### config.mk
export PLATFORM = asap7
export DESIGN_NAME = sync_fifo_lvl
export DESIGN_NICKNAME = d
export VERILOG_FILES = /design/src/rtl/sync_fifo_lvl.sv
export SDC_FILE = /design/constraint.sdc
export NUM_CORES = 1
export LEC_CHECK = 0
export BUFFER_PORTS_ARGS = -buffer_cell BUFx2_ASAP7_75t_R
export CORE_MARGIN = 2
export CORE_UTILIZATION = 35
export CORNER = TC
export CTS_CLUSTER_DIAMETER = 30
export DETAILED_ROUTE_END_ITERATION = 6
export PLACE_DENSITY = 0.52
export SLEW_MARGIN = 25
export SYNTH_ARGS = -nofsm -noshare
export SYNTH_HDL_FRONTEND = slang
export SYNTH_SLANG_ARGS = --single-unit
### constraint.sdc
# times in ps, capacitances in fF
create_clock -name i_clk -period 705 [get_ports i_clk]
set_input_delay 176.25 -clock i_clk [delete_from_list [all_inputs] [get_ports i_clk]]
set_output_delay 176.25 -clock i_clk [all_outputs]
set_load 2 [all_outputs]
### src/rtl/sync_fifo_lvl.sv
// sync_fifo_lvl: synchronous FIFO with first-word fall-through reads,
// registered occupancy count, almost-full/almost-empty thresholds,
// synchronous flush and optional sticky overflow/underflow flags.
// Optional feature macro: SYNC_FIFO_ERR_FLAGS_EN builds the sticky error
// flags and honours i_clr_err; without it both error outputs are tied low.
module sync_fifo_lvl #(
  parameter int WIDTH     = 8,
  parameter int DEPTH     = 16,
  parameter int AF_THRESH = 12,
  parameter int AE_THRESH = 2
) (
  input  logic                     i_clk,
  input  logic                     i_rst,
  input  logic [WIDTH-1:0]         i_wr_data,
  input  logic                     i_wr,
  input  logic                     i_rd,
  input  logic                     i_flush,
  input  logic                     i_clr_err,
  output logic [WIDTH-1:0]         o_rd_data,
  output logic [$clog2(DEPTH):0]   o_count,
  output logic                     o_full,
  output logic                     o_empty,
  output logic                     o_almost_full,
  output logic                     o_almost_empty,
  output logic                     o_overflow,
  output logic                     o_underflow
);

  localparam int AW = $clog2(DEPTH);
  localparam int CW = AW + 1;

  logic [WIDTH-1:0] mem [DEPTH];
  logic [AW:0]      wr_ptr, rd_ptr;
  logic [CW-1:0]    count_q;
  logic             wr_ok, rd_ok;

  // Status flags decode straight from the registered count
  assign o_count        = count_q;
  assign o_full         = (count_q == CW'(DEPTH));
  assign o_empty        = (count_q == '0);
  assign o_almost_full  = (count_q >= CW'(AF_THRESH));
  assign o_almost_empty = (count_q <= CW'(AE_THRESH));

  // A read frees a slot this cycle, so a full FIFO still takes a write
  // when it is popped in the same cycle. Flush suppresses both.
  assign rd_ok = i_rd && !o_empty && !i_flush;
  assign wr_ok = i_wr && (!o_full || rd_ok) && !i_flush;

  // Fall-through head word; undefined content while empty
  assign o_rd_data = mem[rd_ptr[AW-1:0]];

  // Storage array, intentionally not reset
  always_ff @(posedge i_clk) begin
    if (!i_rst && wr_ok) mem[wr_ptr[AW-1:0]] <= i_wr_data;
  end

  // Pointers and occupancy count; reset beats flush beats normal traffic
  always_ff @(posedge i_clk) begin
    if (i_rst || i_flush) begin
      wr_ptr  <= '0;
      rd_ptr  <= '0;
      count_q <= '0;
    end else begin
      if (wr_ok) wr_ptr <= wr_ptr + 1'b1;
      if (rd_ok) rd_ptr <= rd_ptr + 1'b1;
      case ({wr_ok, rd_ok})
        2'b10:   count_q <= count_q + 1'b1;
        2'b01:   count_q <= count_q - 1'b1;
        default: count_q <= count_q;
      endcase
    end
  end

`ifdef SYNC_FIFO_ERR_FLAGS_EN
  logic ovf_q, unf_q;
  logic ovf_evt, unf_evt;

  // Requests dropped during a flush are not errors
  assign ovf_evt = i_wr && !wr_ok && !i_flush;
  assign unf_evt = i_rd && o_empty && !i_flush;

  // Sticky error flags; a same-cycle new event outranks the clear
  always_ff @(posedge i_clk) begin
    if (i_rst) begin
      ovf_q <= 1'b0;
      unf_q <= 1'b0;
    end else begin
      ovf_q <= ovf_evt | (ovf_q & ~i_clr_err);
      unf_q <= unf_evt | (unf_q & ~i_clr_err);
    end
  end

  assign o_overflow  = ovf_q;
  assign o_underflow = unf_q;
`else
  logic unused_clr_err;
  assign unused_clr_err = i_clr_err;
  assign o_overflow     = 1'b0;
  assign o_underflow    = 1'b0;
`endif

endmodule

==> flow_summary.yaml, run 1 <==
grt:
  grt_max_degree: 81
  overflow: 0
  track_usage_pct: 5.57
  grt_pass1_wl_um: 3200
  grt_pass1_vias: 6208
route:
  vias_per_cell: 7.11
  wl_m2_um: 838
  drc: 0
  dr_wl_m3_um: 1040
  ant_nets: 0
  wl_m4_um: 130
  drt-pass1-iter-count: 4
  drt-total-wl_um: 2050
  vias: 6588
  drt_iter0_markers: 201
  wire_per_inst_um: 2.21
  highest-signal-layer: "M5"
yosys:
  synthesis.area_um2: 102
  ys_types: 31
  postSynthCellCount: 807
  post_synth.cell_area_avg_um2: 0.127
  yosysWarnings: 1
  yosysSeqAreaShare_pct: 41.3
  synth-seq-cells: 145
run_status:
  status: "finished clean"
worst_setup_path:
  cp_slowest_cell: "DFFHQNx2"
  critical_path_class: "flop to output pin"
  critPathMaxFanout: 26
  rrSetupSlack_ps: 276
  max_stage_delay_ps: 102
  worst_setup_path_start_kind: "flop"
  critical_path_arrival_ps: 428
  cp.required_ps: 529
  endpoint_kind: "output pin"
  crit_chain: "INVx1, OA211x2, OA33x2, AND3x1, BUFx2"
final_layout:
  finalNonFillerCells: 927
  fin_util_pct: 38.5
  diodes: 0
  drive_above_1_share_pct: 35.6
  area_growth_pct: 7.04
  nets: 806
timing:
  holdWs_ps: 53.7
  fin_setup_tns_ps: 0
  rsz0062_at_grt: "false"
  timing.final.crit_share_pct: 85.7
  tightest_slew_ps: 188
  setup_violations: 0
  fmax_mhz: 1650
  worst_clock_skew_ps: 5.34
  drv_slew: 0
  slew_headroom_pct: 41.3
  hold_viol: 0
  min_period_ps: 604
clock_tree:
  cts_setup_buffers: 0
  cts.clk_slew.worst_paths_ps: 17
  cts_made_buffers: 17
  cts_tree: "built"
  cts_sinks: 145
  ctsHoldBuffers: 0
  clockBufferDepth: 2
  cts_root_buf: "BUFx4"
  htreeDepth: 4
  cts_resized: 0
  worstSkewPairLatency_ps: 84
pwr:
  vdd_ir_drop_max_mv: 2.08
  internal_power_uw: 464
  p_sw_share_pct: 21.5
  p_per_area_mw_per_mm2: 5390
  cellLeakagePower_nw: 109
  power_frac_clock_pct: 46.1
  p_seq_share_pct: 44.7
  pwr-share-comb_pct: 9.2
  switchingPower_uw: 127
floorplanning:
  ioPinCount: 33
  core_region_area_um2: 285
  fp-row-count: 62
  chipWidth_um: 21.1
  start_util_pct: 36.0
  die_y_um: 21.1
  die_area_um2: 446
place:
  placed_cells: 893
  dp_hpwl_um: 1360
  place.gp.congestion: 0.552
  portBuffers: 29
worst_hold_path:
  holdCritPathClass: "flop to flop"
job:
  maxCapViolations: 0
## cells in the mapped netlist
cell / instances / area share [%]
NOR3x1: 2 / 0.31
XNOR2x2: 3 / 0.47
XOR2x2: 1 / 0.16
AO21x1: 4 / 0.34
FAx1: 2 / 0.40
OR2x2: 4 / 0.34
AOI211x1: 2 / 0.34
AND3x1: 18 / 1.5
OR5x1: 2 / 0.23
OA33x2: 8 / 1.1
NOR2x1: 21 / 1.8
AND5x1: 1 / 0.11
AO21x2: 16 / 1.6
NAND2x1: 186 / 16
TIELOx1: 1 / 0.043
AND4x2: 1 / 0.11
OA21x2: 105 / 10
INVx1: 84 / 3.6
OA211x2: 69 / 7.9
AND4x1: 2 / 0.20
AO211x2: 1 / 0.23
BUFx6f: 5 / 0.71
BUFx2: 50 / 3.6
OR3x1: 13 / 1.1
INVx2: 1 / 0.057
BUFx3: 15 / 1.3
DFFHQNx1: 145 / 41
AND5x2: 2 / 0.57
OAI21x1: 12 / 1.4
AND2x2: 8 / 0.68
OR4x1: 23 / 2.3
## flip-flops by register name, summed over array words and instances (netlist names), named ones only
name	cells
o_count	5
rd_ptr	4
wr_ptr	4
mem	128
## worst max-delay path: cells and delay by family, from the launching register on
family                 cells  cell delay, ps
buffers and inverters      2              97
and+or+nand+nor            1              23
AOI/OAI and AO/OA          2             111
DFF                        1             102
## cell usage in the layout, fill, tap and decap left out, drive strengths merged
master and n:
AND3 18, FA 2, AOI211 2, TIELO 2
XNOR2 3, OR4 23, AO21 20, OR3 13
OA33 8, DFFHQN 145, INV 87, NOR2 21
OAI21 12, XOR2 1, OR5 2, OA211 69
BUF 63, AND2 8, NOR3 2, AO211 1
OA21 105, NAND2 186, AND5 3, OR2 4
AND4 3
## final cells by class
cell class,instances,area [um^2]
clock buffer,30,6.05
clock inverter,2,0.175
fill,1332,175
inverter,85,3.73
multi-input combinational,506,50.7
sequential,145,42.3
tap,124,3.62
tie,2,0.0875
timing repair buffer,33,2.99
## power groups by stage
stage	sequential [mW]	clock (mW)	combinational [mW]
4_1_cts	0.265	0.276	0.0553
3_3_place_gp	0.272	0	0.0546
2_1_floorplan	0.271	0	0.0455
6_report	0.264	0.273	0.0546
3_5_place_dp	0.272	0	0.0551
5_1_grt	0.264	0.285	0.0578
## path summary, 6_finish.rpt
kind,from,to,cells past startpoint
worst min-delay path,mem[10][2],mem[10][2],1
worst max-delay path,flop,o_rd_data[7],5
worst max register to register,o_count[2],o_count[3],11
worst min register to register,mem[10][2],mem[10][2],1
## metal layers
metal  GRT usage [%]  vias to the layer above
M7                 0                        -
M6                 0                        0
M5              1.31                        0
M4              1.81                       38
M3              11.6                      254
M2              12.2                     3647
M1                 -                     2649
## through the flow
step | setup slack, ps | cell area (um^2) | power, mW
final | 101 | 110 | 0.592
after detailed placement | 174 | 103 | 0.327
after global routing | 78.5 | 110 | 0.607
after floorplan | 213 | 103 | 0.316
after global placement | 175 | 103 | 0.326
after CTS | 96.5 | 109 | 0.595
## cell families after synthesis
kind of cell	Yosys count	synth area share (%)
buffers and inverters	155	9.19
other	1	0.0427
XOR/XNOR	4	0.626
flip-flops	145	41.3
AND/OR/NAND/NOR	283	25.2
AO/OA/AOI/OAI	217	23.3
adder cells (fa/ha/maj)	2	0.398
Power figures use the tool's default switching activity.
==> run 2, diff against run 1 <==
- ABC_AREA: default -> 1
==> flow_summary.yaml, run 2 <==
yosys:
  synth_simple_gate_area_share_pct: 26.1
  yosysTopAreaCell: "DFFHQNx1"
  async_flop_share_pct: 0
  synth-seq-cells: 145
  yosysWarnings: 1
  synth_comb_area_leader: "compound AO/OA/AOI/OAI gates"
  synth_common_cells: "AO21x1 (198), NAND2x1 (154), DFFHQNx1 (145)"
  synth.top_cell.area_share_pct: 38.6
  synth.most_common_cell: "AO21x1"
  synth_fa_ha_area_share_pct: 0.373
  synthFlopType: "DFFHQNx1"
  synth_compound_area_share_pct: 27.4
  synthesis.area_um2: 109
  synthTopCellsByArea: "DFFHQNx1 (39%), AO21x1 (16%), NAND2x1 (12%)"
  ys_types: 25
  post_synth.cell_area_avg_um2: 0.124
  postSynthCellCount: 884
  yosys.area_share.xor_xnor_pct: 0.293
  yosysSeqAreaShare_pct: 38.6
route:
  wl_m4_um: 210
  drt_iter0_markers: 152
  wire_per_inst_um: 2.74
  wl_m2_um: 1170
  vias: 7849
  drt-pass1-iter-count: 4
  dr_wl_m3_um: 1330
  drt-total-wl_um: 2770
  ant_nets: 0
  vias_per_cell: 7.76
  drc: 0
clock_tree:
  cts.clk_slew.worst_paths_ps: 16
  cts_sinks: 145
  cts_tree: "built"
  cts_made_buffers: 17
  ctsHoldBuffers: 0
  htreeDepth: 4
  cts_root_buf: "BUFx4"
  cts_setup_buffers: 0
  clockBufferDepth: 2
  cts_resized: 0
  worstSkewPairLatency_ps: 86
timing:
  fin_setup_tns_ps: 0
  tightest_slew_ps: 213
  setup_violations: 0
  timing.final.crit_share_pct: 80.6
  fmax_mhz: 1760
  hold_viol: 0
  slew_headroom_pct: 33.5
  drv_slew: 0
  worst_clock_skew_ps: 5.07
  rsz0062_at_grt: "false"
  min_period_ps: 568
final_layout:
  nets: 888
  layout_commonest_cell: "AO21x1"
  design_area_um2: 116
  final_cell_mix: "AO21x1 (198), NAND2x1 (154), DFFHQNx1 (144), OR4x1 (64), AOI21x1 (51)"
  diodes: 0
  fill_cells: 1488
  drive_above_1_share_pct: 16.4
  largest_reg_flops: 128
  area_growth_pct: 6.40
grt:
  overflow: 0
  grt_pass1_wl_um: 4150
  track_usage_pct: 7.07
  grt_max_degree: 57
  grt_pass1_vias: 7216
worst_hold_path:
  hp-start: "mem[4][3]"
  hold_depth: 2
  holdCritPathClass: "flop to flop"
  whs_endpoint: "mem[4][3]"
worst_setup_path:
  endpoint_kind: "output pin"
  cp.required_ps: 529
  r2r_cells: 8
  critical_path_arrival_ps: 392
  worst_setup_path_start_kind: "flop"
  critPathMaxFanout: 56
  timing.rr.end: "mem[1][0]"
  rrSetupSlack_ps: 262
  r2r-start: "o_count[3]"
  critical_path_class: "flop to output pin"
floorplanning:
  die_area_um2: 470
  die_y_um: 21.7
  ioPinCount: 33
  start_util_pct: 36.0
  chipWidth_um: 21.7
  core_region_area_um2: 304
  fp-row-count: 64
job:
  maxCapViolations: 0
place:
  dp_hpwl_um: 1570
  place.gp.congestion: 0.545
  placed_area_um2: 111
  portBuffers: 29
pwr:
  vdd_ir_drop_max_mv: 1.43
  cellLeakagePower_nw: 113
  p_per_area_mw_per_mm2: 4760
  p_total_uw: 554
run_status:
  status: "finished clean"
[run 2: cell types whose count changed in the layout (fill, tap and decap cells not counted), sizes merged, moves of 8 or more]
cell / previous run / this run
OR4: 23 / 64
OA33: 8 / 0
BUF: 63 / 73
OA211: 69 / 0
OA21: 105 / 47
INV: 87 / 42
AND3: 18 / 8
OR3: 13 / 42
NAND2: 186 / 161
AO21: 20 / 198
AOI21: 0 / 51
[run 2: cell families after synthesis]
logic type,count (synthesis)
compound gates,312
xor+xnor,2
fa+ha+maj,2
buf+inv,117
flops,145
other cells,1
simple gates,305
[run 2: area by class of cell]
type                            count  area (um^2)  share of cell area, %
Tie cell                            2       0.0875                 0.0751
Inverter                           36         1.59                   1.37
Timing Repair Buffer               49         4.33                   3.72
Sequential cell                   145         42.3                   36.3
Clock buffer                       24         4.64                   3.98
Tap cell                          128         3.73                   3.21
Multi-Input combinational cell    621         59.2                   50.9
Clock inverter                      6        0.510                  0.438
[run 2: power by group]
part,leakage [nW],switching (mW),internal (mW),total (mW)
registers,31.2,0.00501,0.257,0.262
clock network,7.43,0.100,0.138,0.238
logic,74.1,0.0306,0.0238,0.0544
[run 2: how the worst max path moves through the flow]
stage	start	slack (ps)	endpoint
4_1_cts	flop	109	o_rd_data[4]
6_report	flop	137	o_rd_data[3]
2_1_floorplan	i_rd	255	o_count[3]
5_1_grt	flop	121	o_rd_data[6]
3_5_place_dp	i_flush	155	mem[1][2]
3_3_place_gp	i_flush	140	mem[10][2]
[run 2: layer usage]
layer  global-route usage, %  vias up  part of all wire [%]
M6                         0        0                     0
M3                      13.8      364                    48
M4                      2.08       40                   7.6
M7                         0        -                     0
M5                      1.64        0                   2.2
M1                         -     3008                     -
M2                      16.7     4437                    42
[run 2: metrics by stage]
stage               hold slack, ps  utilization [%]  std cells  worst slack (ps)
detailed placement            62.4             36.3        977               155
CTS                           62.6             38.0       1007               109
global route                  64.3             38.3       1011               121
floorplan                     60.8                -        885               255
finish                        62.5             38.3       1011               137
global placement              62.1             36.3        975               140
[run 2: critical path, stage by stage, from the launching register on]
cell and delay [ps]:
DFFHQNx2 63, BUFx3 68, AO21x1 45, AO21x1 24, NAND2x1 12, OA21x2 23, NAND2x1 10, NAND2x1 12
BUFx2 21
==> run 3, diff against run 2 <==
- clock period: 705 -> 530 ps (I/O delays scaled with it)
==> flow_summary.yaml, run 3 (same netlist as run 2, synthesis figures left out) <==
floorplanning:
  die_y_um: 21.7
  ioPinCount: 33
  fp-row-count: 64
  chipWidth_um: 21.7
  core_region_area_um2: 304
  start_util_pct: 36.0
  die_area_um2: 470
timing:
  tightest_slew_ps: 213
  min_period_ps: 504
  fmax_mhz: 1990
  rsz0062_at_grt: "false"
  drv_slew: 0
  setup_violations: 0
  worst_slack_ps: 26.3
  fin_setup_tns_ps: 0
  timing.final.crit_share_pct: 95.0
  worst_clock_skew_ps: 5.84
  slew_headroom_pct: 33.3
  hold_viol: 0
clock_tree:
  cts_resized: 0
  cts_made_buffers: 17
  cts_setup_buffers: 0
  clockBufferDepth: 2
  worstSkewPairLatency_ps: 86
  cts_root_buf: "BUFx4"
  cts.clk_slew.worst_paths_ps: 16
  cts_sinks: 145
  ctsHoldBuffers: 0
  htreeDepth: 4
  cts_tree: "built"
grt:
  grt_pass1_vias: 6981
  grt_max_degree: 66
  m2_usage_pct: 15.7
  use_m3_pct: 13.6
  use_m4_pct: 2.29
  track_usage_pct: 6.84
  grt_pass1_wl_um: 4030
  grt.busiest_layer: "M2"
  overflow: 0
route:
  wire_per_inst_um: 2.67
  wl_m2_um: 1130
  vias: 7735
  drt_iter0_markers: 134
  vias_per_cell: 7.66
  wl_m4_um: 201
  ant_nets: 0
  dr_wl_m3_um: 1320
  drt-total-wl_um: 2700
  drt-pass1-iter-count: 4
  drc: 0
worst_hold_path:
  holdCritPathClass: "flop to flop"
  whs_endpoint: "mem[4][2]"
  hp-start: "mem[4][2]"
  hold_depth: 2
run_status:
  status: "finished clean"
worst_setup_path:
  critical_path_arrival_ps: 371
  rrSetupSlack_ps: 150
  critical_path_class: "flop to output pin"
  endpoint_kind: "output pin"
  cp_slowest_cell: "DFFHQNx2"
  max_stage_delay_ps: 65
  critPathMaxFanout: 21
  cp.required_ps: 398
  critPathMostFrequentCell: "NAND2x1"
  worst_setup_path_start_kind: "flop"
  r2r-start: "o_count[3]"
  crit_chain: "INVx2, BUFx6f, AO21x1, AOI21x1, OR3x1, NAND2x1, NAND2x1, BUFx2"
  timing.rr.end: "mem[10][2]"
  r2r_cells: 9
final_layout:
  largest_reg_flops: 128
  drive_above_1_share_pct: 16.3
  area_growth_pct: 7.74
  finalNonFillerCells: 1010
  final_cell_mix: "AO21x1 (198), NAND2x1 (154), DFFHQNx1 (144), OR4x1 (64), AOI21x1 (51)"
  nets: 886
  diodes: 0
  layout_commonest_cell: "AO21x1"
  design_area_um2: 118
pwr:
  cellLeakagePower_nw: 115
  p_per_area_mw_per_mm2: 7020
  vdd_ir_drop_max_mv: 2.25
place:
  placed_area_um2: 111
  place.gp.congestion: 0.543
  dp_hpwl_um: 1640
  placed_cells: 979
  place_ws_ps: 89.2
  portBuffers: 29
job:
  maxCapViolations: 0
[run 3: cell count changes in the layout (fill, tap and decap cells not counted), moves of 3 or more]
cell	change
BUFx4f	-3
BUFx10	+3
INVx3	-3
BUFx24	+4
[run 3: through the flow]
stage	total power [mW]	utilization [%]	hold WS [ps]
5_1_grt	0.846	38.8	63.2
4_1_cts	0.832	38.8	62.4
3_3_place_gp	0.431	36.5	62.0
6_report	0.828	38.8	61.9
2_1_floorplan	0.417	-	60.8
3_5_place_dp	0.431	36.5	62.3
[run 3: critical path: cells and delay by family (launching register included)]
family                 cells  cell delay, ps
and+or+nand+nor            3              60
buffers and inverters      3             107
DFF                        1              65
AOI/OAI and AO/OA          2              37
[run 3: worst max-delay path by stage]
stage / from / endpoint / slack (ps) / cells past startpoint
2_1_floorplan: i_rd / o_count[3] / 124 / 11
3_3_place_gp: i_rd / o_count[3] / 89 / 12
3_5_place_dp: i_rd / o_count[3] / 89 / 12
6_report: flop / o_rd_data[3] / 26 / 8
5_1_grt: flop / o_rd_data[6] / 9 / 8
4_1_cts: flop / o_rd_data[6] / 25 / 8
[run 3: layout make-up]
cell class / instances / area, um^2
Fill cell: 1500 / 186
Multi-Input combinational cell: 621 / 59.2
Sequential cell: 145 / 42.3
Clock buffer: 27 / 6.58
Timing Repair Buffer: 47 / 3.98
Tap cell: 128 / 3.73
Inverter: 36 / 1.59
Clock inverter: 4 / 0.394
Tie cell: 2 / 0.0875
[run 3: layer usage]
| metal | vias up | share of wire, % |
|---|---|---|
| M1 | 3005 | - |
| M2 | 4376 | 42 |
| M3 | 318 | 49 |
| M4 | 36 | 7.4 |
| M5 | 0 | 2.0 |
| M6 | 0 | 0 |
| M7 | - | 0 |
[run 3: report_power, final]
group	internal [mW]	leakage (nW)	switching (mW)
clock network	0.269	10.6	0.138
logic	0.0316	73.1	0.0405
registers	0.341	31.2	0.00664
total	0.642	115	0.185
